--- src/rtl/mips_pkg.sv ---
// Shared types and constants for the MIPS fetch stage.
package mips_pkg;

  typedef enum logic [1:0] {
    IDLE = 2'd0,
    REQ  = 2'd1,
    WAIT = 2'd2,
    HOLD = 2'd3
  } fetch_state_t;

  localparam logic [31:0] MIPS_NOP         = 32'h0000_0000;
  localparam logic [31:0] RESET_PC_DEFAULT = 32'h0000_0000;

  localparam int OP_MSB    = 31;
  localparam int OP_LSB    = 26;
  localparam int FUNCT_MSB = 5;
  localparam int FUNCT_LSB = 0;

endpackage

--- src/rtl/mips_ifid_reg.sv ---
// IF/ID pipeline register: instruction word, its PC and a valid flag; resets to NOP.
module mips_ifid_reg
  import mips_pkg::*;
#(
  parameter int ADDR_W = 32
) (
  input  logic              clk,
  input  logic              rst_n,
  input  logic              i_load,
  input  logic              i_flush,
  input  logic              i_consume,
  input  logic [31:0]       i_instr,
  input  logic [ADDR_W-1:0] i_pc,
  output logic              o_valid,
  output logic [31:0]       o_instr,
  output logic [ADDR_W-1:0] o_pc
);

  logic              r_valid;
  logic [31:0]       r_instr;
  logic [ADDR_W-1:0] r_pc;

  // Flush wins over load; a consumed entry drops valid unless refilled the same edge.
  always_ff @(posedge clk) begin
    if (!rst_n) begin
      r_valid <= 1'b0;
      r_instr <= MIPS_NOP;
      r_pc    <= '0;
    end else if (i_flush) begin
      r_valid <= 1'b0;
    end else if (i_load) begin
      r_valid <= 1'b1;
      r_instr <= i_instr;
      r_pc    <= i_pc;
    end else if (i_consume) begin
      r_valid <= 1'b0;
    end
  end

  assign o_valid = r_valid;
  assign o_instr = r_instr;
  assign o_pc    = r_pc;

endmodule

--- src/rtl/mips_fetch_unit.sv ---
// Instruction fetch stage: PC, single-outstanding imem handshake, hold buffer, IF/ID.
// Define FETCH_PERF_EN to add the perf_fetched / perf_stall counters.
module mips_fetch_unit
  import mips_pkg::*;
#(
  parameter int                ADDR_W   = 32,
  parameter logic [ADDR_W-1:0] RESET_PC = RESET_PC_DEFAULT[ADDR_W-1:0]
) (
  input  logic              clk,
  input  logic              rst_n,
  output logic              imem_req,
  output logic [ADDR_W-1:0] imem_addr,
  input  logic              imem_gnt,
  input  logic              imem_rvalid,
  input  logic [31:0]       imem_rdata,
  input  logic              redirect_valid,
  input  logic [ADDR_W-1:0] redirect_pc,
  input  logic              id_ready,
  output logic              instr_valid,
  output logic [31:0]       instr,
  output logic [ADDR_W-1:0] instr_pc,
  output logic [ADDR_W-1:0] pc_plus4,
  output logic [5:0]        op,
`ifdef FETCH_PERF_EN
  output logic [31:0]       perf_fetched,
  output logic [31:0]       perf_stall,
`endif
  output logic [5:0]        funct
);

  fetch_state_t      r_state, w_state_nxt;
  logic [ADDR_W-1:0] r_pc, w_pc_nxt;
  logic              r_kill, w_kill_nxt;
  logic [31:0]       r_hold;
  logic              w_load, w_hold_load, w_flush, w_stall;
  logic [31:0]       w_load_data;

  always_ff @(posedge clk) begin
    if (!rst_n) begin
      r_state <= IDLE;
      r_pc    <= RESET_PC;
      r_kill  <= 1'b0;
      r_hold  <= MIPS_NOP;
    end else begin
      r_state <= w_state_nxt;
      r_pc    <= w_pc_nxt;
      r_kill  <= w_kill_nxt;
      if (w_hold_load) r_hold <= imem_rdata;
    end
  end

  always_comb begin
    w_state_nxt = r_state;
    w_pc_nxt    = r_pc;
    w_kill_nxt  = r_kill;
    w_load      = 1'b0;
    w_hold_load = 1'b0;
    w_flush     = 1'b0;
    imem_req    = 1'b0;
    unique case (r_state)
      IDLE: w_state_nxt = REQ;
      REQ: begin
        imem_req = 1'b1;
        if (imem_gnt) w_state_nxt = WAIT;
      end
      WAIT: begin
        if (imem_rvalid) begin
          w_state_nxt = REQ;
          if (r_kill) begin
            w_kill_nxt = 1'b0;
          end else if (!instr_valid || id_ready) begin
            w_load   = 1'b1;
            w_pc_nxt = r_pc + ADDR_W'(4);
          end else begin
            w_hold_load = 1'b1;
            w_state_nxt = HOLD;
          end
        end
      end
      HOLD: begin
        if (id_ready) begin
          w_load      = 1'b1;
          w_pc_nxt    = r_pc + ADDR_W'(4);
          w_state_nxt = REQ;
        end
      end
      default: w_state_nxt = IDLE;
    endcase

    // A granted or outstanding request cannot be recalled, so it is tagged to be dropped.
    if (redirect_valid) begin
      w_pc_nxt    = redirect_pc & ~ADDR_W'(3);
      w_flush     = 1'b1;
      w_load      = 1'b0;
      w_hold_load = 1'b0;
      w_state_nxt = REQ;
      if (r_state == REQ && imem_gnt) begin
        w_kill_nxt  = 1'b1;
        w_state_nxt = WAIT;
      end else if (r_state == WAIT) begin
        w_kill_nxt  = !imem_rvalid;
        w_state_nxt = imem_rvalid ? REQ : WAIT;
      end
    end
  end

  assign w_load_data = (r_state == HOLD) ? r_hold : imem_rdata;
  assign w_stall     = (r_state == REQ  && !imem_gnt)
                    || (r_state == WAIT && !imem_rvalid)
                    || (r_state == HOLD);

  mips_ifid_reg #(.ADDR_W(ADDR_W)) u_ifid (
    .clk       (clk),
    .rst_n     (rst_n),
    .i_load    (w_load),
    .i_flush   (w_flush),
    .i_consume (instr_valid && id_ready),
    .i_instr   (w_load_data),
    .i_pc      (r_pc),
    .o_valid   (instr_valid),
    .o_instr   (instr),
    .o_pc      (instr_pc)
  );

  assign imem_addr = r_pc;
  assign pc_plus4  = instr_pc + ADDR_W'(4);
  assign op        = instr[OP_MSB:OP_LSB];
  assign funct     = instr[FUNCT_MSB:FUNCT_LSB];

`ifdef FETCH_PERF_EN
  logic [31:0] r_perf_fetched, r_perf_stall;

  always_ff @(posedge clk) begin
    if (!rst_n) begin
      r_perf_fetched <= '0;
      r_perf_stall   <= '0;
    end else begin
      if (w_load  && r_perf_fetched != '1) r_perf_fetched <= r_perf_fetched + 32'd1;
      if (w_stall && r_perf_stall   != '1) r_perf_stall   <= r_perf_stall + 32'd1;
    end
  end

  assign perf_fetched = r_perf_fetched;
  assign perf_stall   = r_perf_stall;
`else
  logic w_unused_stall;
  assign w_unused_stall = w_stall;
`endif

endmodule
--- config.mk ---
export PLATFORM = asap7
export DESIGN_NAME = mips_fetch_unit
export DESIGN_NICKNAME = d
export VERILOG_FILES = /design/src/rtl/mips_pkg.sv /design/src/rtl/mips_ifid_reg.sv /design/src/rtl/mips_fetch_unit.sv
export SDC_FILE = /design/constraint.sdc
export NUM_CORES = 1
export LEC_CHECK = 0
export ABC_AREA = 1
export CAP_MARGIN = 25
export CORE_AREA = 1.2 1.2 22.9 12.3
export CORNER = BC
export DETAILED_ROUTE_END_ITERATION = 8
export DIE_AREA = 0 0 24.1 13.5
export DONT_BUFFER_PORTS = 1
export PLACE_DENSITY = 0.67
export SLEW_MARGIN = 30
export SYNTH_ARGS = -nofsm -noshare
export SYNTH_HDL_FRONTEND = slang
export SYNTH_SLANG_ARGS = --single-unit
export TNS_END_PERCENT = 100
--- constraint.sdc ---
# times in ps, capacitances in fF
create_clock -name clk -period 378 [get_ports clk]
set_clock_uncertainty 5 [all_clocks]
set_input_delay 75.6 -clock clk [delete_from_list [all_inputs] [get_ports clk]]
set_output_delay 75.6 -clock clk [all_outputs]
set_load 3 [all_outputs]
==> results of run 1 <==
## Yosys cell counts
cell,number
OR4x2,1
AO21x1,38
BUFx4f,5
AND3x1,21
NAND3x1,29
AND4x1,4
OAI21x1,18
BUFx4,2
AOI211x1,9
NAND2x1,68
NAND2x2,5
NOR3x1,1
AOI22x1,18
OR3x1,4
INVx2,8
DFFHQNx1,128
NOR2x2,14
AOI21x1,73
BUFx3,7
BUFx12f,1
OR4x1,2
BUFx6f,8
OA211x2,4
BUFx2,49
OA21x2,134
TIELOx1,1
INVx1,106
AND2x2,23
XOR2x2,26
INVx4,1
NOR2x1,136
## power breakdown
part	switching (W)	leakage, nW	total (W)	internal, W
combinational	0.000111	44.7	0.000173	0.0000618
clock	0.000266	7.50	0.000802	0.000536
sequential	0.0000204	21.0	0.000562	0.000542
total	0.000397	73.3	0.00154	0.00114
## critical path: cells and delay by family (launching register included)
kind / cells / cell delay, ps
simple gates: 6 / 111
flops: 1 / 51
xor+xnor: 1 / 33
buf+inv: 1 / 21
## metrics by stage
step	util	std cells	power, W	instance area (µm²)	setup WS (ps)
2_1_floorplan	-	949	0.0007524	116.0	91.60
3_3_place_gp	0.4831	967	0.0007491	113.0	76.86
3_5_place_dp	0.4831	967	0.0007504	113.0	74.94
4_1_cts	0.5159	999	0.001547	120.7	10.28
5_1_grt	0.5160	999	0.001573	120.7	2.452
6_report	0.5160	999	0.001537	120.7	17.66
## sequential cells by signal, indices dropped and copies added (netlist names)
| signal | flops |
|---|---|
| u_ifid.o_instr | 32 |
| r_state | 2 |
| r_kill | 1 |
| r_hold | 32 |
| imem_addr | 30 |
| u_ifid.o_pc | 30 |
| u_ifid.o_valid | 1 |
## routing by layer
metal	up-vias	routed length, µm	global-route usage
M7	-	0	0
M6	0	0	0
M5	0	197	0.04508
M4	209	261	0.04980
M3	456	1142	0.1819
M2	4009	910	0.1876
M1	2967	-	-
## cells by family after synthesis
kind of cell,after synthesis,synth area share
flip-flops,128,0.3224
XOR/XNOR,26,0.03602
buffers and inverters,187,0.1001
AO/OA/AOI/OAI,294,0.2788
AND/OR/NAND/NOR,308,0.2622
other,1,0.0003778
## cell type report
cell class | count | area, µm²
clock buffers | 24 | 6.911
clock inverters | 8 | 0.7582
fillers | 1238 | 113.2
inverters | 115 | 5.205
multi-input cells | 628 | 66.81
flip-flops and latches | 128 | 37.34
well taps | 80 | 2.333
tie cells | 6 | 0.2624
repair buffers | 10 | 1.050
## worst min path at each step
stage / start / endpoint / slack, ps / cells past startpoint
CTS: imem_rdata[11] / r_hold[11]$_SDFFE_PN0P_ / 9 / 1
floorplan: u_ifid.o_pc[24]$_SDFFE_PN0P_ / u_ifid.o_pc[24]$_SDFFE_PN0P_ / 37 / 1
global placement: u_ifid.o_pc[29]$_SDFFE_PN0P_ / u_ifid.o_pc[29]$_SDFFE_PN0P_ / 39 / 1
global route: imem_rdata[12] / r_hold[12]$_SDFFE_PN0P_ / 10 / 1
detailed placement: u_ifid.o_pc[24]$_SDFFE_PN0P_ / u_ifid.o_pc[24]$_SDFFE_PN0P_ / 40 / 1
finish: imem_rdata[11] / r_hold[11]$_SDFFE_PN0P_ / 13 / 1
## cell usage in the layout (no fill, tap or decap), drive strengths merged
master / count
AO21: 38
OR3: 4
AOI211: 9
NAND3: 29
AND3: 21
AND2: 23
AND4: 4
NOR2: 150
BUF: 34
NAND2: 73
OR4: 3
OA211: 4
OAI21: 18
XOR2: 26
OA21: 134
TIELO: 6
NOR3: 1
AOI21: 73
AOI22: 18
DFFHQN: 128
INV: 123
==> metrics.md, run 1 <==
| Metric | Value |
|---|---|
| Number of top-level pins | 212 |
| TritonCTS Sinks | 128 |
| Max-Cap Viols | 0 |
| Routed wire length | 2513 µm |
| Die ar. | 325.4 µm² |
| Share of layout cells above drive strength 1 | 0.2829 |
| DR vias | 7,641 |
| CTS Buffer Depth | 2 |
| Fmax | 2.775 GHz |
| Arr. time, crit path | 280 ps |
| Cell variety after synth | 31 |
| Setup violators final | 0 |
| Critical path launch point type | flip-flop |
| # DRC | 0 |
| CTS Hold Bufs | 0 |
| First DRT Iteration DRCs | 97 |
| Worst R2R Start | r_state[1]$_SDFFE_PN0P_ |
| Average size of a mapped cell | 0.1226 µm² |
| Synth warn | 1 |
| Global-route wire length before repair | 3859 µm |
| Critical path type | flip-flop to output port |
| Hold crit path type | input pin to flip-flop |
| Core Area | 233.9 µm² |
| Number of global-route vias before repair | 7,274 |
| Slew Viols, Final | 0 |
| Die height | 13.50 µm |
| Synth top area share | 0.3224 |
| Total Nets Final | 976 |
| Setup TNS | 0 ps |
| Final RePlAce weighted congestion | 0.5891 |
| CP Capture Type | output port |
| CP Data Required Time | 297 ps |
| Final worst path period need | 360.3 ps |
| Critical path's most frequent cell | NOR2x1 |
| Clock Latency Late Sink | 61 ps |
| Port bufs | 0 |
| Gr ovfl total | 0 |
| Reg2reg setup slack | 114 ps |
| WL/cell | 2.516 µm |
| Worst Path Max Fanout | 7 |
| CP startpoint | u_ifid.o_pc[2]$_SDFFE_PN0P_ |
| CTS tree | done |
| RSZ-0062 raised after global routing | false |
| Rows | 40 |
| Post_cts resized | 0 |
| Most area-hungry cell type in the Yosys netlist | DFFHQNx1 |
| Final hold vios | 0 |
| Die X | 24.10 µm |
| Cell area power density | 12,740 nW/µm² |
| Register area share after synthesis | 0.3224 |
| Root buffer cell | BUFx8 |
| CTS Buf Count | 17 |
| Area delta synth->final | 4.232% |
| Slowest CP cell | DFFHQNx2 |
| Clock slew at reported path FFs | 10 ps |
| DP Wirelength | 1904 µm |
| Setup Buffers After CTS | 0 |
| Worst Reg-to-Reg Cells | 9 |
| Crit share post-route | 0.9533 |
| Post-Syn Instances | 944 |
| Drt pass-1 iters | 4 |
| H-tree depth | 4 |
| # diodes | 0 |
| Top post-synthesis cells by area | DFFHQNx1 32%, OA21x2 12%, NOR2x1 10% |
| Worst hold slack | 12.54 ps |
| Worst path cell trace | NOR2x1 -> NAND2x1 -> NOR2x1 -> INVx1 -> NOR2x2 -> NAND2x1 -> NOR2x1 -> XOR2x2 |
| Pleak | 73.25 nW |
| GRT Total Usage | 0.09419 |
| Worst-Margin Slew | 154.1 ps |
| Status | complete, no violations |
| Pin count of the biggest net entering global routing | 74 |
| Vias per cell | 7.649 |
| Starting Density | 0.4950 |
| Slew headroom | 0.5183 |
| Max incr delay on CP | 51 ps |
| Number of antenna-violating nets in the routed design | 0 |
| Yosys reg bits | 128 |
| Mapped cell area | 115.8 µm² |
| Worst setup path endpoint | pc_plus4[19] |
| Worst IR Drop VDD | 5192 µV |
| Reg-to-reg endpoint | imem_addr[20]$_SDFFE_PN0P_ |
No activity file was read; power rests on OpenSTA's default activity.
==> inputs of run 2 (changes only) <==
Settings changed: CORE_AREA 1.2 1.2 22.9 12.3 to 1.2 1.2 16.6 16.8, DIE_AREA 0 0 24.1 13.5 to 0 0 17.8 18.
==> run 2 against run 1 <==
  * First-iteration DRC count fell by 27%
  * Clock power is 17% lower
  * Wire length fell by 3.3%
  * Total power down 9.2%
  * Final area grew 0.68%
  * Via count decreased by 1.5%
  * Hold slack got worse by 3.6 ps
  * Register-to-register slack worse by 7 ps
  * Worst setup slack got worse by 1.1 ps
  * Largest power group unchanged
  * Critical path depth unchanged
  * Cell count up 3.3%
  * Largest cell class unchanged
==> metrics.md, run 2 (synthesis gave the netlist of run 1 again) <==
| Metric | Value |
|---|---|
| RSZ-0062 raised after global routing | false (unchanged) |
| Most frequent cells in the layout | 136 x NOR2x1, 134 x OA21x2, 127 x DFFHQNx1 (unchanged) |
| Final instance area | 121.5 µm² (was 120.7 µm²) |
| Die ar. | 320.4 µm² (was 325.4 µm²) |
| Final hold vios | 0 (unchanged) |
| Worst setup path endpoint | pc_plus4[19] (unchanged) |
| Setup Buffers After CTS | 0 (unchanged) |
| Pleak | 71.87 nW (was 73.25 nW) |
| WL/cell | 2.354 µm (was 2.516 µm) |
| Rows | 57 (was 40) |
| # diodes | 0 (unchanged) |
| Crit share post-route | 0.9561 (was 0.9533) |
| Gr ovfl total | 0 (unchanged) |
| CP Capture Type | output port (unchanged) |
| Worst R2R Start | r_state[1]$_SDFFE_PN0P_ (unchanged) |
| Placed cells | 1,000 (was 967) |
| GRT M2 Usage | 0.1953 (was 0.1876) |
| Reg-to-reg endpoint | imem_addr[30]$_SDFFE_PN0P_ (was imem_addr[20]$_SDFFE_PN0P_) |
| Global-route wire length before repair | 3724 µm (was 3859 µm) |
| CTS Buffer Depth | 2 (unchanged) |
| M3 wire len | 1093 µm (was 1142 µm) |
| Cell area power density | 11,500 nW/µm² (was 12,740 nW/µm²) |
| Port bufs | 0 (unchanged) |
| Slew headroom | 0.6120 (was 0.5183) |
| Total Nets Final | 975 (was 976) |
| Slew Viols, Final | 0 (unchanged) |
| DP Wirelength | 1813 µm (was 1904 µm) |
| Pin count of the biggest net entering global routing | 74 (unchanged) |
| Clock Latency Late Sink | 63 ps (was 61 ps) |
| Area delta synth->final | 4.938% (was 4.232%) |
| Worst Reg-to-Reg Cells | 9 (unchanged) |
| Number of top-level pins | 212 (unchanged) |
| M3 GRT Util | 0.1712 (was 0.1819) |
| CTS tree | done (unchanged) |
| Vias per cell | 7.297 (was 7.649) |
| Number of global-route vias before repair | 6,895 (was 7,274) |
| Final RePlAce weighted congestion | 0.5282 (was 0.5891) |
| Die X | 17.80 µm (was 24.10 µm) |
| Placed cell areas | 114.1 µm² (was 113.0 µm²) |
| Reg2reg setup slack | 107 ps (was 114 ps) |
| Critical path launch point type | flip-flop (unchanged) |
| DR WL M4 | 301 µm (was 261 µm) |
| Critical path type | flip-flop to output port (unchanged) |
| M2 WL | 901 µm (was 910 µm) |
| CP startpoint | u_ifid.o_pc[2]$_SDFFE_PN0P_ (unchanged) |
| CP Data Required Time | 297 ps (about the same) |
| Fmax | 2.767 GHz (was 2.775 GHz) |
| Worst IR Drop VDD | 4322 µV (was 5192 µV) |
| Worst Path Max Fanout | 7 (unchanged) |
| First DRT Iteration DRCs | 71 (was 97) |
| Root buffer cell | BUFx4 (was BUFx8) |
| GRT busiest layer | M2 (unchanged) |
| Clock slew at reported path FFs | 16 ps (was 10 ps) |
| Non-filler instance count after layout | 1,032 (was 999) |
| Drt pass-1 iters | 4 (unchanged) |
| TritonCTS Sinks | 128 (unchanged) |
| CTS Buf Count | 17 (unchanged) |
| Arr. time, crit path | 281 ps (was 280 ps) |
| Hold crit path type | input pin to flip-flop (unchanged) |
| Core Area | 236.0 µm² (was 233.9 µm²) |
| H-tree depth | 4 (unchanged) |
| Routed wire length | 2429 µm (was 2513 µm) |
| Grt M4 use | 0.04688 (was 0.04980) |
| Starting Density | 0.4905 (was 0.4950) |
| Setup violators final | 0 (unchanged) |
| Worst-Margin Slew | 124.1 ps (was 154.1 ps) |
| Setup TNS | 0 ps (unchanged) |
| Util after Layout | 0.5147 (was 0.5160) |
| DR vias | 7,530 (was 7,641) |
| Final worst path period need | 361.4 ps (was 360.3 ps) |
| Status | complete, no violations (unchanged) |
| Share of layout cells above drive strength 1 | 0.2821 (was 0.2829) |
| Number of antenna-violating nets in the routed design | 0 (unchanged) |
| Most common cell after layout, fill and taps aside | NOR2x1 (unchanged) |
| # DRC | 0 (unchanged) |
| Die height | 18 µm (was 13.50 µm) |
| GRT Total Usage | 0.09108 (was 0.09419) |
| Max-Cap Viols | 0 (unchanged) |
run 2: cell count changes in the layout (fill, tap and decap cells not counted), sizes merged:
cell	previous run	this run
CKINVDC	0	6
BUF	34	29
INV	123	121
run 2: report_power, final:
group,switching (W),internal [W]
clock,0.000278,0.000387
combinational,0.000111,0.0000615
sequential,0.0000203,0.000539
run 2: per-layer routing:
layer  vias up  part of all wire
M7           -                 0
M6           0                 0
M5           0             0.055
M4         120              0.12
M3         470              0.45
M2        3975              0.37
M1        2965                 -
run 2: layout make-up:
cell class,count,area [µm²]
Inverter,115,5.205
Multi-Input combinational cell,628,66.81
Tie cell,6,0.2624
Clock buffer,20,4.680
Timing Repair Buffer,9,1.137
Clock inverter,12,2.726
Sequential cell,128,37.34
Tap cell,114,3.324
Fill cell,1243,114.5
run 2: how the worst min path moves through the flow:
stage                                       startpoint                           end  slack, ps  depth (start not counted)
after floorplan           u_ifid.o_pc[24]$_SDFFE_PN0P_  u_ifid.o_pc[24]$_SDFFE_PN0P_         37                          1
after global placement    u_ifid.o_pc[24]$_SDFFE_PN0P_  u_ifid.o_pc[24]$_SDFFE_PN0P_         39                          1
after detailed placement  u_ifid.o_pc[24]$_SDFFE_PN0P_  u_ifid.o_pc[24]$_SDFFE_PN0P_         39                          1
after CTS                               redirect_pc[3]     imem_addr[3]$_SDFFE_PN0P_          7                          2
after global routing                    imem_rdata[27]       r_hold[27]$_SDFFE_PN0P_          5                          1
final                                   imem_rdata[20]       r_hold[20]$_SDFFE_PN0P_          9                          1
run 2: worst max-delay path, stage by stage (launching register included):
cell	delay, ps
DFFHQNx2	53
NOR2x1	18
NAND2x1	21
NOR2x1	19
INVx1	20
NOR2x2	18
NAND2x1	13
NOR2x1	21
XOR2x2	33
run 2: metrics by stage:
stage          setup slack (ps)  hold WS, ps   power, W
2_1_floorplan             91.60        37.02  0.0007524
4_1_cts                   6.778        7.401   0.001405
3_3_place_gp              76.38        38.68  0.0007486
5_1_grt                   3.893        5.484   0.001429
6_report                  16.60        8.980   0.001397
3_5_place_dp              74.88        38.99  0.0007493
run 2: repair_timing:
action                                  CTS  global route
hold buffers                              0             0
resized for setup                         0             1
endpoints found under the setup margin    0             6
hold endpoints to repair                  0             0
==> inputs of run 3 (changes only) <==
Settings changed: CORE_AREA 1.2 1.2 16.6 16.8 to 2 2 17.4 17.6, DIE_AREA 0 0 17.8 18 to 0 0 19.4 19.6.
Clock period 378 ps to 420 ps, I/O delays scaled along.
==> run 3 against run 2 <==
  * Global-route usage fell by 1.2 points
  * Total power decreased by 9.5%
  * Register-to-register slack improved by 39 ps
  * Largest cell class unchanged
==> metrics.md, run 3 (synthesis gave the netlist of run 1 again) <==
| Metric | Value |
|---|---|
| Routed wire length | 2565 µm (was 2429 µm) |
| Final instance area | 121.2 µm² (was 121.5 µm²) |
| Drt pass-1 iters | 4 (unchanged) |
| TritonCTS Sinks | 128 (unchanged) |
| Core Area | 236.0 µm² (unchanged) |
| Setup TNS | 0 ps (unchanged) |
| Hold path endpoint | r_hold[19]$_SDFFE_PN0P_ (was r_hold[20]$_SDFFE_PN0P_) |
| Total Nets Final | 974 (was 975) |
| Placed cell areas | 113.9 µm² (was 114.1 µm²) |
| Die ar. | 380.2 µm² (was 320.4 µm²) |
| Worst hold start | imem_rdata[19] (was imem_rdata[20]) |
| Area delta synth->final | 4.735% (was 4.938%) |
| WL/cell | 2.488 µm (was 2.354 µm) |
| Number of antenna-violating nets in the routed design | 0 (unchanged) |
| Setup ws final | 41.80 ps (was 16.60 ps) |
| # diodes | 0 (unchanged) |
| Worst IR Drop VDD | 3378 µV (was 4322 µV) |
| Pin count of the biggest net entering global routing | 74 (unchanged) |
| Most common cell after layout, fill and taps aside | NOR2x1 (unchanged) |
| CTS tree | done (unchanged) |
| Pint | 0.0009020 W (was 0.0009877 W) |
| Die height | 19.60 µm (was 18 µm) |
| CTS Hold Bufs | 0 (unchanged) |
| Comb power frac | 0.123 (about the same) |
| Clock slew at reported path FFs | 15 ps (was 16 ps) |
| CP Capture Type | output port (unchanged) |
| Starting Density | 0.4905 (unchanged) |
| Placed cells | 999 (was 1,000) |
| Worst Hold Path Cells | 1 (unchanged) |
| RSZ-0062 raised after global routing | false (unchanged) |
| Global-route wire length before repair | 3868 µm (was 3724 µm) |
| DP Wirelength | 1963 µm (was 1813 µm) |
| Worst R2R Start | r_state[0]$_SDFFE_PN0P_ (was r_state[1]$_SDFFE_PN0P_) |
| Most frequent cells in the layout | 136 x NOR2x1, 134 x OA21x2, 128 x DFFHQNx1 (was 136 x NOR2x1, 134 x OA21x2, 127 x DFFHQNx1) |
| Pleak | 71.76 nW (was 71.87 nW) |
| Slew Viols, Final | 0 (unchanged) |
| Final hold vios | 0 (unchanged) |
| Worst slack, placed | 107.9 ps (was 74.88 ps) |
| Rows | 57 (unchanged) |
| Vias per cell | 7.255 (was 7.297) |
| Share of layout cells above drive strength 1 | 0.2803 (was 0.2821) |
| Net switching power | 0.0003622 W (was 0.0004087 W) |
| Final RePlAce weighted congestion | 0.5374 (was 0.5282) |
| Setup Buffers After CTS | 0 (unchanged) |
| Crit share post-route | 0.9005 |
| Reg2reg setup slack | 146 ps (was 107 ps) |
| Switching Share | 0.2865 (was 0.2927) |
| Reg-to-reg endpoint | imem_addr[30]$_SDFFE_PN0P_ (unchanged) |
| Gr ovfl total | 0 (unchanged) |
| Number of global-route vias before repair | 6,864 (was 6,895) |
| Number of top-level pins | 212 (unchanged) |
| CTS Buf Count | 17 (unchanged) |
| CTS Buffer Depth | 2 (unchanged) |
| Post_cts resized | 0 (unchanged) |
| Cell area power density | 10,430 nW/µm² (was 11,500 nW/µm²) |
| Worst Reg-to-Reg Cells | 9 (unchanged) |
| DR vias | 7,480 (was 7,530) |
| Hold crit path type | input pin to flip-flop (unchanged) |
| Port bufs | 0 (unchanged) |
| Final worst path period need | 378.2 ps |
| Fill count | 1,232 (was 1,243) |
| Arr. time, crit path | 289 ps (was 281 ps) |
| Worst-Margin Slew | 148.8 ps (was 124.1 ps) |
| CP Data Required Time | 331 ps (was 297 ps) |
| Slew headroom | 0.5350 (was 0.6120) |
| Clock Latency Late Sink | 63 ps (about the same) |
| Max-Cap Viols | 0 (unchanged) |
| Root buffer cell | BUFx4 (unchanged) |
| Non-filler instance count after layout | 1,031 (was 1,032) |
| H-tree depth | 4 (unchanged) |
| GRT Total Usage | 0.07958 (was 0.09108) |
| Critical path type | flip-flop to output port (unchanged) |
| Critical path launch point type | flip-flop (unchanged) |
| # DRC | 0 (unchanged) |
| Worst hold slack | 17.80 ps (was 8.980 ps) |
| Worst Path Max Fanout | 7 (unchanged) |
| Fmax | 2.644 GHz |
| Die X | 19.40 µm (was 17.80 µm) |
| Sequential power share | 0.398 (was 0.401) |
| Status | complete, no violations (unchanged) |
| First DRT Iteration DRCs | 129 (was 71) |
| Setup violators final | 0 (unchanged) |
| Clock power frac | 0.479 (was 0.476) |
## run 3: final cells by class
type | instances | area [µm²] | share of cell area
flip-flops and latches | 128 | 37.32 | 0.3078
tie cells | 6 | 0.2624 | 0.002165
inverters | 115 | 5.205 | 0.04293
clock inverters | 11 | 2.420 | 0.01996
well taps | 114 | 3.324 | 0.02742
clock buffers | 21 | 4.913 | 0.04052
multi-input cells | 628 | 66.81 | 0.5510
repair buffers | 8 | 0.9914 | 0.008177
## run 3: critical path: stages (launching register included)
cell	delay, ps
DFFHQNx1	55
NOR2x1	20
NAND2x1	22
NOR2x1	19
INVx1	20
NOR2x2	19
NAND2x1	13
NOR2x1	22
XOR2x2	34
## run 3: worst max path at each step
stage                                 from      endpoint  slack, ps  cells past startpoint
2_1_floorplan  u_ifid.o_pc[2]$_SDFFE_PN0P_  pc_plus4[19]        125                      8
3_5_place_dp   u_ifid.o_pc[2]$_SDFFE_PN0P_  pc_plus4[19]        108                      8
5_1_grt        u_ifid.o_pc[2]$_SDFFE_PN0P_  pc_plus4[19]         28                      8
4_1_cts        u_ifid.o_pc[2]$_SDFFE_PN0P_  pc_plus4[19]         39                      8
6_report       u_ifid.o_pc[2]$_SDFFE_PN0P_  pc_plus4[19]         42                      8
3_3_place_gp   u_ifid.o_pc[2]$_SDFFE_PN0P_  pc_plus4[19]        109                      8
## run 3: layer usage
metal / global-route usage / wire [µm] / vias to the layer above
M5: 0.03215 / 153 / 2
M7: 0 / 0 / -
M6: 0 / 0 / 0
M1: - / - / 2963
M3: 0.1480 / 1112 / 401
M2: 0.1573 / 939 / 3986
M4: 0.05502 / 359 / 128
## run 3: stage by stage
stage,power [W],util
CTS,0.001273,0.5137
finish,0.001264,0.5137
detailed placement,0.0006751,0.4826
global route,0.001294,0.5137
global placement,0.0006747,0.4826
floorplan,0.0006771,-
## run 3: power groups by stage
| stage | clock network (W) | logic (W) | registers (W) |
|---|---|---|---|
| 3_5_place_dp | 0 | 0.000157 | 0.000518 |
| 4_1_cts | 0.000612 | 0.000157 | 0.000504 |
| 5_1_grt | 0.000627 | 0.000163 | 0.000504 |
| 3_3_place_gp | 0 | 0.000156 | 0.000518 |
| 6_report | 0.000605 | 0.000155 | 0.000504 |
| 2_1_floorplan | 0 | 0.000162 | 0.000515 |
